## src/rtl/mips_muldiv_unit.sv

```systemverilog
`default_nettype none
// +--------------------------------------------------------------------------+
// | mips_muldiv_unit : iterative MULT/MULTU/DIV/DIVU unit with HI/LO pair.   |
// | Define MIPS_MULDIV_SIGNED_EN to build signed magnitude conversion/fixup. |
// | Rev 1.0 - initial release                                                |
// +--------------------------------------------------------------------------+
module mips_muldiv_unit #(
    parameter int WIDTH = 32
) (
    input  logic             CLK,
    input  logic             RST,
    input  logic             Start,
    input  logic [1:0]       Op,
    input  logic             MtHi,
    input  logic             MtLo,
    input  logic [WIDTH-1:0] Rs,
    input  logic [WIDTH-1:0] Rt,
    output logic [WIDTH-1:0] Hi,
    output logic [WIDTH-1:0] Lo,
    output logic             Busy,
    output logic             Done
);

    localparam int             CW     = $clog2(WIDTH);
    localparam logic [CW-1:0]  C_LAST = CW'(WIDTH - 1);

    localparam logic [1:0] S_IDLE = 2'd0;
    localparam logic [1:0] S_CALC = 2'd1;
    localparam logic [1:0] S_FIN  = 2'd2;

    logic [1:0]       state_q, state_d;
    logic [CW-1:0]    cnt_q, cnt_d;
    logic [WIDTH-1:0] acc_hi_q, acc_hi_d;
    logic [WIDTH-1:0] acc_lo_q, acc_lo_d;
    logic [WIDTH-1:0] mag_q, mag_d;
    logic [WIDTH-1:0] rs_q, rs_d;
    logic [WIDTH-1:0] hi_q, hi_d;
    logic [WIDTH-1:0] lo_q, lo_d;
    logic             is_div_q, is_div_d;
    logic             dz_q, dz_d;
    logic             done_q, done_d;

    logic [WIDTH-1:0]   abs_a, abs_b;
    logic [2*WIDTH-1:0] prod_fix;
    logic [WIDTH-1:0]   quo_fix, rem_fix;
    logic [WIDTH:0]     sum, rem_sh, diff;

`ifdef MIPS_MULDIV_SIGNED_EN
    logic sign_a, sign_b;
    logic neg_res_q, neg_res_d;
    logic neg_rem_q, neg_rem_d;

    assign sign_a = ~Op[0] & Rs[WIDTH-1];
    assign sign_b = ~Op[0] & Rt[WIDTH-1];
    assign abs_a  = sign_a ? -Rs : Rs;
    assign abs_b  = sign_b ? -Rt : Rt;

    always_comb begin
        neg_res_d = neg_res_q;
        neg_rem_d = neg_rem_q;
        if (state_q == S_IDLE && Start) begin
            neg_res_d = sign_a ^ sign_b;
            neg_rem_d = sign_a;
        end
    end

    always_ff @(posedge CLK or posedge RST) begin
        if (RST) begin
            neg_res_q <= 1'b0;
            neg_rem_q <= 1'b0;
        end else begin
            neg_res_q <= neg_res_d;
            neg_rem_q <= neg_rem_d;
        end
    end

    // Remainder follows the dividend's sign; quotient/product follow the XOR.
    assign prod_fix = neg_res_q ? -{acc_hi_q, acc_lo_q} : {acc_hi_q, acc_lo_q};
    assign quo_fix  = neg_res_q ? -acc_lo_q : acc_lo_q;
    assign rem_fix  = neg_rem_q ? -acc_hi_q : acc_hi_q;
`else
    logic unused_op0;
    assign unused_op0 = Op[0];
    assign abs_a      = Rs;
    assign abs_b      = Rt;
    assign prod_fix   = {acc_hi_q, acc_lo_q};
    assign quo_fix    = acc_lo_q;
    assign rem_fix    = acc_hi_q;
`endif

    // State register
    always_ff @(posedge CLK or posedge RST) begin
        if (RST) state_q <= S_IDLE;
        else     state_q <= state_d;
    end

    // Next-state logic
    always_comb begin
        state_d = state_q;
        case (state_q)
            S_IDLE:  if (Start) state_d = S_CALC;
            S_CALC:  if (cnt_q == C_LAST) state_d = S_FIN;
            S_FIN:   state_d = S_IDLE;
            default: state_d = S_IDLE;
        endcase
    end

    // Output logic
    always_comb begin
        Busy = (state_q != S_IDLE);
    end

    assign Done = done_q;
    assign Hi   = hi_q;
    assign Lo   = lo_q;

    // Datapath: acc_hi/acc_lo hold product {P_hi,P_lo} or {rem,quo}.
    always_comb begin
        cnt_d    = cnt_q;
        acc_hi_d = acc_hi_q;
        acc_lo_d = acc_lo_q;
        mag_d    = mag_q;
        rs_d     = rs_q;
        is_div_d = is_div_q;
        dz_d     = dz_q;
        hi_d     = hi_q;
        lo_d     = lo_q;
        done_d   = 1'b0;

        sum    = {1'b0, acc_hi_q} + {1'b0, mag_q};
        rem_sh = {acc_hi_q, acc_lo_q[WIDTH-1]};
        diff   = rem_sh - {1'b0, mag_q};

        case (state_q)
            S_IDLE: begin
                if (Start) begin
                    cnt_d    = '0;
                    is_div_d = Op[1];
                    dz_d     = Op[1] & (Rt == '0);
                    rs_d     = Rs;
                    acc_hi_d = '0;
                    acc_lo_d = Op[1] ? abs_a : abs_b;
                    mag_d    = Op[1] ? abs_b : abs_a;
                end else begin
                    if (MtHi) hi_d = Rs;
                    if (MtLo) lo_d = Rs;
                end
            end
            S_CALC: begin
                cnt_d = cnt_q + CW'(1);
                if (is_div_q) begin
                    // A clear borrow bit means the trial subtraction succeeded.
                    if (!diff[WIDTH])
                        {acc_hi_d, acc_lo_d} = {diff[WIDTH-1:0], acc_lo_q[WIDTH-2:0], 1'b1};
                    else
                        {acc_hi_d, acc_lo_d} = {rem_sh[WIDTH-1:0], acc_lo_q[WIDTH-2:0], 1'b0};
                end else if (acc_lo_q[0]) begin
                    {acc_hi_d, acc_lo_d} = {sum, acc_lo_q[WIDTH-1:1]};
                end else begin
                    {acc_hi_d, acc_lo_d} = {1'b0, acc_hi_q, acc_lo_q[WIDTH-1:1]};
                end
            end
            S_FIN: begin
                done_d = 1'b1;
                if (dz_q) begin
                    hi_d = rs_q;
                    lo_d = '1;
                end else if (is_div_q) begin
                    hi_d = rem_fix;
                    lo_d = quo_fix;
                end else begin
                    {hi_d, lo_d} = prod_fix;
                end
            end
            default: ;
        endcase
    end

    always_ff @(posedge CLK or posedge RST) begin
        if (RST) begin
            cnt_q    <= '0;
            acc_hi_q <= '0;
            acc_lo_q <= '0;
            mag_q    <= '0;
            rs_q     <= '0;
            is_div_q <= 1'b0;
            dz_q     <= 1'b0;
            hi_q     <= '0;
            lo_q     <= '0;
            done_q   <= 1'b0;
        end else begin
            cnt_q    <= cnt_d;
            acc_hi_q <= acc_hi_d;
            acc_lo_q <= acc_lo_d;
            mag_q    <= mag_d;
            rs_q     <= rs_d;
            is_div_q <= is_div_d;
            dz_q     <= dz_d;
            hi_q     <= hi_d;
            lo_q     <= lo_d;
            done_q   <= done_d;
        end
    end

endmodule
`default_nettype wire

```

## config.mk

```make
export PLATFORM = asap7
export DESIGN_NAME = mips_muldiv_unit
export DESIGN_NICKNAME = d
export VERILOG_FILES = /design/src/rtl/mips_muldiv_unit.sv
export SDC_FILE = /design/constraint.sdc
export NUM_CORES = 1
export LEC_CHECK = 0
export ABC_AREA = 1
export BUFFER_PORTS_ARGS = -buffer_cell BUFx2_ASAP7_75t_R
export CAP_MARGIN = 20
export CORE_MARGIN = 0.75
export CORE_UTILIZATION = 55
export CORNER = WC
export DETAILED_ROUTE_END_ITERATION = 10
export HOLD_SLACK_MARGIN = 8.0
export PLACE_DENSITY = 0.75
export SYNTH_ARGS = -nofsm -noshare
export SYNTH_HDL_FRONTEND = slang
export SYNTH_SLANG_ARGS = --single-unit
export TNS_END_PERCENT = 50
```

## constraint.sdc

```tcl
# times in ps, capacitances in fF
create_clock -name CLK -period 2450 [get_ports CLK]
set_clock_uncertainty 10 [all_clocks]
set_input_delay 122.5 -clock CLK [delete_from_list [all_inputs] [get_ports CLK]]
set_output_delay 122.5 -clock CLK [all_outputs]
set_load 1 [all_outputs]
```

==> metrics.md, run 1 <==
| Metric | Value |
|---|---|
| Status | finished, final reports clean |
| Total GRT Usage | between 10 and 15% |
| Die area | between 500 and 600 um^2 |
| First-pass GRT wire length | about 11000 um |
| Setup TNS Final | 0 ps |
| Vias per cell | a little over 8 |
| Yosys warning total | 1 |
| IO Port Bufs | approximately 140 |
| Critical path origin | acc_lo_q[31] |
| Critical path type | register to register |
| Synth unique cells | 38 |
| Routed len/inst | 2.60 um |
| CP Max Fanout | 18 |
| Placeable Area | approximately 500 um^2 |
| Worst path max stage delay | ~130 ps |
| TritonCTS clock tree | built |
| CP most frequent cell | OAI21x1 |
| Post-route DRC | 0 |
| Seq/Total Area, Yosys | between 20% and 30% |
| Vias in the first global route | around 19k |
| Worst Path Arrival | just over 900 ps |
| DRT iter0 DRCs | 472 |
| Register area | 76.6 um^2 |
| Crit end category | register |
| R2R Path End | acc_hi_q[16] |
| H-tree depth | 1 |
| CP cell instances | INVx1, NOR2x1, FAx1, INVx1, AOI21x1, OAI21x1, OAI21x1, NAND2x1, AOI21x1, OAI21x1, NAND2x2, BUFx2, NAND2x1, AOI21x1, OAI21x1 |
| Initial Util | 55.8% |
| Hold Crit Class | primary input to asynchronous set/reset pin |
| Worst-Skew Late Latency | 123 ps |
| Fraction of layout instances using a drive strength above 1 | 25.8% |
| Max Slew Vio Count | 0 |
| Fmax | between 1 and 1.5 GHz |
| Post-CTS Setup Inserts | 0 |
| Fill cells | roughly 2.7k |
| Largest net degree at the start of global routing | 80 |
| Die height | between 20 and 25 um |
| Multi-input gate area | roughly 170 um^2 |
| Final net count | between 2k and 3k |
| Worst slew pin tran | about 300 ps |
| GP Congestion | ~0.66 |
| Clock Path Buffers | 3 |
| #FFs+latches synth | a little over 200 |
| Average size of a mapped cell | ~0.12 um^2 |
| Ant diodes | 0 |
| CP Capture Point | acc_hi_q[16] |
| Clock tree sinks | approximately 200 |
| Post-DRT Antenna Nets | 0 |
| DRT M2 WL | 2400 um |
| CTS buffer count | 14 |
| Worst-path cell with the longest stage delay | BUFx2 |
| Ys async rst share | 100% |
| Worst Reg-to-Reg Cells | 15 |
| Uppermost routed layer | M6 |
| Num ports | around 140 |
| Area Overhead vs Synth | 5.98% |
| Setup slack, reg-to-reg | between 1500 and 2000 ps |
| Crit-path leading delay family | buffers and inverters |
| Dpl hpwl | between 5000 and 6000 um |
| DR WL M3 | approximately 3500 um |
| # rows | a little over 80 |
| M4 routed WL | 994 um |
| Clk slew on worst S/H paths | 26 ps |
| Final hold violations | 0 |
| Die width | 23.9 um |
| DR vias | ~22k |
| Data required time of the worst path | around 2500 ps |
| PostCTS Resize Cnt | 0 |
| Reg-to-Reg Start | acc_lo_q[31] |
| Detailed Route WL | between 7000 and 8000 um |
| Worst rel slew slack | under 10% |
| Clock Root Buffer | BUFx8 |
| Unrepaired setup endpoints after global routing | no |
| Final setup viols | 0 |
| Hold_buf cts | 0 |
| Max-cap violations | 0 |
| Startpoint Class | register |
| WP depth | 15 |
| Mapped cell area | around 280 um^2 |
| CP Buf/Inv Count | 3 |
| Min Tclk post-route | between 800 and 900 ps |
| Period utilization | around a third |
| Syn Inst Count | 2335 |
| Overflow after GRT | 0 |
| Top_reg_cell synth | DFFASRHQNx1 |
| Pre-antenna DRT Iters | 4 |
state kept, by name (all words and copies together) (netlist names), 2 cells and up:
register  flops
acc_lo_q     32
rs_q         32
mag_q        32
acc_hi_q     32
Lo           32
cnt_q         5
state_q       2
Hi           32
worst register-to-register path, stage delays in order, from the launching register on:
cell         delay [ps]
DFFASRHQNx1         110
INVx1                53
NOR2x1               43
FAx1                 61
INVx1                38
AOI21x1              35
OAI21x1              31
OAI21x1              48
NAND2x1              28
AOI21x1              30
OAI21x1              25
NAND2x2              84
BUFx2               129
NAND2x1              41
AOI21x1              27
OAI21x1              19
kinds of logic after synthesis:
group | synth area share (%)
fa+ha+maj | 0.479
flops | 27.7
simple gates | 20.4
xor+xnor | 7.35
compound gates | 34.0
buf+inv | 10.2
other cells | 0.0158
cell usage in the layout, fill, tap and decap left out, drive strengths merged, types with 34 or more instances in the layout:
master / Yosys / routed
NAND2: 231 / 231
DFFASRHQN: 202 / 202
AO21: 260 / 260
OA211: 34 / 34
INV: 306 / 308
BUF: 176 / 180
OA21: 252 / 252
AOI21: 216 / 216
OAI21: 130 / 130
TIEHI: 1 / 202
XOR2: 81 / 81
XNOR2: 45 / 45
OR3: 34 / 34
NOR2: 265 / 265
synthesized netlist by cell type, types with 13 or more instances:
library cell	count	area share [%]
OA211x2	34	1.4
OA21x2	252	9.3
AND2x2	25	0.79
BUFx3	37	1.2
XOR2x2	81	4.7
INVx1	293	4.6
AOI21x1	216	9.1
OR3x1	34	1.1
INVx2	13	0.27
AND5x1	32	1.3
AO21x1	260	8.2
BUFx2	117	3.1
DFFASRHQNx1	202	28
NOR2x1	260	8.2
XNOR2x2	36	2.1
NAND2x1	222	7.0
OAI21x1	130	5.5
per-stage QoR:
step	setup WS [ps]	hold slack [ps]	util (%)	std cells	instance area, um^2
after global placement	1634	77.3	58.1	2684	288
final	1625	23.7	59.1	2706	293
after detailed placement	1633	78.4	58.1	2684	288
after floorplan	1342	74.1	-	2536	286
after CTS	1628	33.1	59.1	2706	293
after global routing	1588	25.8	59.1	2706	293
layer usage:
layer / up-vias / GRT usage, %
M3: 1786 / 30.6
M7: - / 0
M6: 0 / 0
M1: 7826 / -
M4: 158 / 3.25
M2: 12046 / 36.0
M5: 4 / 2.17
how the worst min path moves through the flow:
stage,cells past startpoint,slack [ps],end
after floorplan,1,74,cnt_q[4]
after global placement,1,77,cnt_q[4]
after detailed placement,1,78,cnt_q[4]
after CTS,2,33,rs_q[26]
after global routing,2,26,Lo[19]
final,2,24,Lo[19]
layout make-up:
cell class                 instances  area share [%]
clock buffer                      20            1.75
clock inverter                     2          0.0745
inverter                         306            4.70
multi-input combinational       1650            58.7
sequential                       202            26.1
tap                              164            1.63
tie                              202            3.01
timing repair buffer             160            4.08
Power of run 1 is left out: the tool's default activity adds up to more than one toggle a clock period on the data nets, which glitch-free logic cannot reach.
==> run 2: changes to the inputs <==
Clock period 2450 ps to 775 ps, I/O delays scaled along.
==> run 2 against run 1 <==
  * Global-route usage grew 0.70 points
  * Via count up 5.1%
  * Worst hold slack worse by 12 ps
  * Utilization is 2.8 points higher
  * First-iteration DRC count up 21%
  * Final cell count grew 6.8%
  * Critical path type unchanged
  * Highest routed layer is now M5
==> metrics.md, run 2 (synthesis gave the netlist of run 1 again) <==
| Metric | Value |
|---|---|
| Status | finished, final reports clean |
| Num ports | 137 (unchanged) |
| Int Power | 1500 uW |
| Startpoint Class | register |
| Max-cap violations | 0 (unchanged) |
| Die area | 573 um^2 (unchanged) |
| Logic pwr share | ~74% |
| Switching Fraction | about half |
| Setup TNS Final | 0 ps (unchanged) |
| Largest net degree at the start of global routing | 99 (+24%) |
| Post-CTS Setup Inserts | 0 (unchanged) |
| Ant diodes | 0 (unchanged) |
| Clock power share | approximately 6.7% |
| Max Slew Vio Count | 0 (unchanged) |
| Switching power | between 1000 and 1500 uW |
| Hold depth | 4 |
| Initial Util | 55.8% (unchanged) |
| Register area | 76.6 um^2 (unchanged) |
| Post-DRT Antenna Nets | 0 (unchanged) |
| Hold Crit Class | primary input to register |
| Die height | 23.9 um (unchanged) |
| Fmax | 1.39 GHz (+15%) |
| PwrDens | ~9700 nW/um^2 |
| Final worst slack | 56.4 ps (-1568 ps) |
| GP Congestion | 0.638 (-3.6%) |
| Design Area, Final | 307 um^2 (+4.8%) |
| Pre-antenna DRT Iters | 6 (+2) |
| CP Max Fanout | 10 (-8) |
| Routed len/inst | 2.54 um (-2.3%) |
| First-pass GRT wire length | 11200 um (+4.7%) |
| Cell leakage power | just over 3 uW |
| Worst slack, placed | 77.3 ps (-1556 ps) |
| Worst Path Arrival | 814 ps (-107 ps) |
| CTS buffer count | 14 (unchanged) |
| # rows | 82 (unchanged) |
| Clk slew on worst S/H paths | 30 ps (+4 ps) |
| Worst rel slew slack | 15.0% (+7.7 points) |
| Placed cells | 2704 (+0.75%) |
| DRT iter0 DRCs | 570 (+21%) |
| Post-route DRC | 0 (unchanged) |
| Worst Reg-to-Reg Cells | 15 (unchanged) |
| Setup slack, reg-to-reg | 56 ps (-1568 ps) |
| Multi-input gate area | 172 um^2 (unchanged) |
| R2R Path End | acc_hi_q[16] |
| Final net count | 2790 (+6.9%) |
| Dpl hpwl | 5380 um (+0.75%) |
| Most frequent cells in the layout | 326 x BUFx2, 284 x INVx1, 260 x AO21x1, 260 x NOR2x1, 252 x OA21x2 |
| Worst-Skew Late Latency | 125 ps (+2 ps) |
| Post-DP Area | 290 um^2 (+0.63%) |
| Final hold violations | 0 (unchanged) |
| Area Overhead vs Synth | 11.0% |
| Max VDD drop | approximately 3.6 mV |
| H-tree depth | 1 (unchanged) |
| Final core occ | 62.0% (+2.8 points) |
| Worst Hold Launch | Rs[31] |
| Vias in the first global route | 20.2k (+4.6%) |
| Data required time of the worst path | 870 ps (-1675 ps) |
| IO Port Bufs | 135 (unchanged) |
| DR vias | 22.9k (+5.1%) |
| Critical path type | register to register |
| Hold_buf cts | 160 (+160) |
| Detailed Route WL | 7340 um (+4.3%) |
| Clock tree sinks | 202 (unchanged) |
| Reg power frac | 19.2% |
| TritonCTS clock tree | built |
| Fraction of layout instances using a drive strength above 1 | 30.9% (+5.0 points) |
| Min Tclk post-route | 719 ps (-107 ps) |
| Overflow after GRT | 0 (unchanged) |
| Vias per cell | 7.94 (-1.6%) |
| Clock Root Buffer | BUFx8 |
| Reg-to-Reg Start | acc_lo_q[31] |
| Total GRT Usage | 15.5% (+0.70 points) |
| Clock Path Buffers | 3 (unchanged) |
| Fill cells | 2564 (-3.4%) |
| Crit end category | register |
| Hold EP | Lo[31] |
| Unrepaired setup endpoints after global routing | no |
| Most common cell after layout, fill and taps aside | BUFx2 |
| Final setup viols | 0 (unchanged) |
| Worst slew pin tran | 272 ps (-24.6 ps) |
| Period utilization | 92.7% (+59 points) |
| Post-route insts no fill | 2889 (+6.8%) |
| Die width | 23.9 um (unchanged) |
| Placeable Area | 496 um^2 (unchanged) |
run 2: cell count changes in the layout (fill, tap and decap cells not counted), moves of 2 or more:
cell and change:
INVx3 +2, BUFx2 +174, BUFx10 -2, BUFx8 +3, BUFx6f +4
run 2: per-layer routing:
layer  routed length [um]  track usage, %  part of all wire [%]
M2                   2410            37.0                    33
M3                   3690            32.7                    50
M4                   1080            3.48                    15
M5                    157            2.03                   2.1
M6                      0               0                     0
M7                      0               0                     0
run 2: area by class of cell:
| type | count | area share [%] |
|---|---|---|
| repair buffers | 341 | 8.32 |
| clock buffers | 18 | 1.52 |
| flip-flops and latches | 202 | 24.9 |
| tie cells | 202 | 2.87 |
| inverters | 306 | 4.50 |
| well taps | 164 | 1.56 |
| multi-input cells | 1650 | 56.0 |
| clock inverters | 6 | 0.346 |
run 2: through the flow:
stage / hold slack [ps] / total power, uW
2_1_floorplan: 39.3 / 2480
3_3_place_gp: 76.5 / 2700
3_5_place_dp: 76.3 / 2730
4_1_cts: 8.58 / 2960
5_1_grt: 10.3 / 3080
6_report: 12.1 / 2990
run 2: power by group through the flow:
stage | Sequential, uW | Clock (uW) | Combinational [uW]
3_5_place_dp | 576 | 0 | 2150
3_3_place_gp | 573 | 0 | 2130
5_1_grt | 583 | 207 | 2290
4_1_cts | 572 | 200 | 2190
2_1_floorplan | 495 | 0 | 1990
6_report | 574 | 199 | 2210
run 2: worst max path at each step:
stage | startpoint | to | slack (ps) | depth (start not counted)
floorplan | mag_q[1] | acc_hi_q[11] | 174 | 14
global placement | acc_lo_q[31] | acc_hi_q[16] | 83 | 15
detailed placement | acc_lo_q[31] | acc_hi_q[14] | 77 | 15
CTS | acc_lo_q[31] | acc_hi_q[16] | 67 | 15
global route | mag_q[1] | acc_hi_q[18] | 30 | 14
finish | acc_lo_q[31] | acc_hi_q[16] | 56 | 15
run 2: critical path: stages, from the launching register on:
cell,delay (ps)
DFFASRHQNx1,109
INVx1,44
NOR2x1,37
FAx1,60
INVx1,37
AOI21x1,35
OAI21x1,30
OAI21x1,46
NAND2x1,24
AOI21x1,29
OAI21x1,28
NAND2x2,63
BUFx3,72
AOI21x1,25
AOI21x1,27
OAI21x1,18
Note: power is estimated with default switching activity, not from simulation.
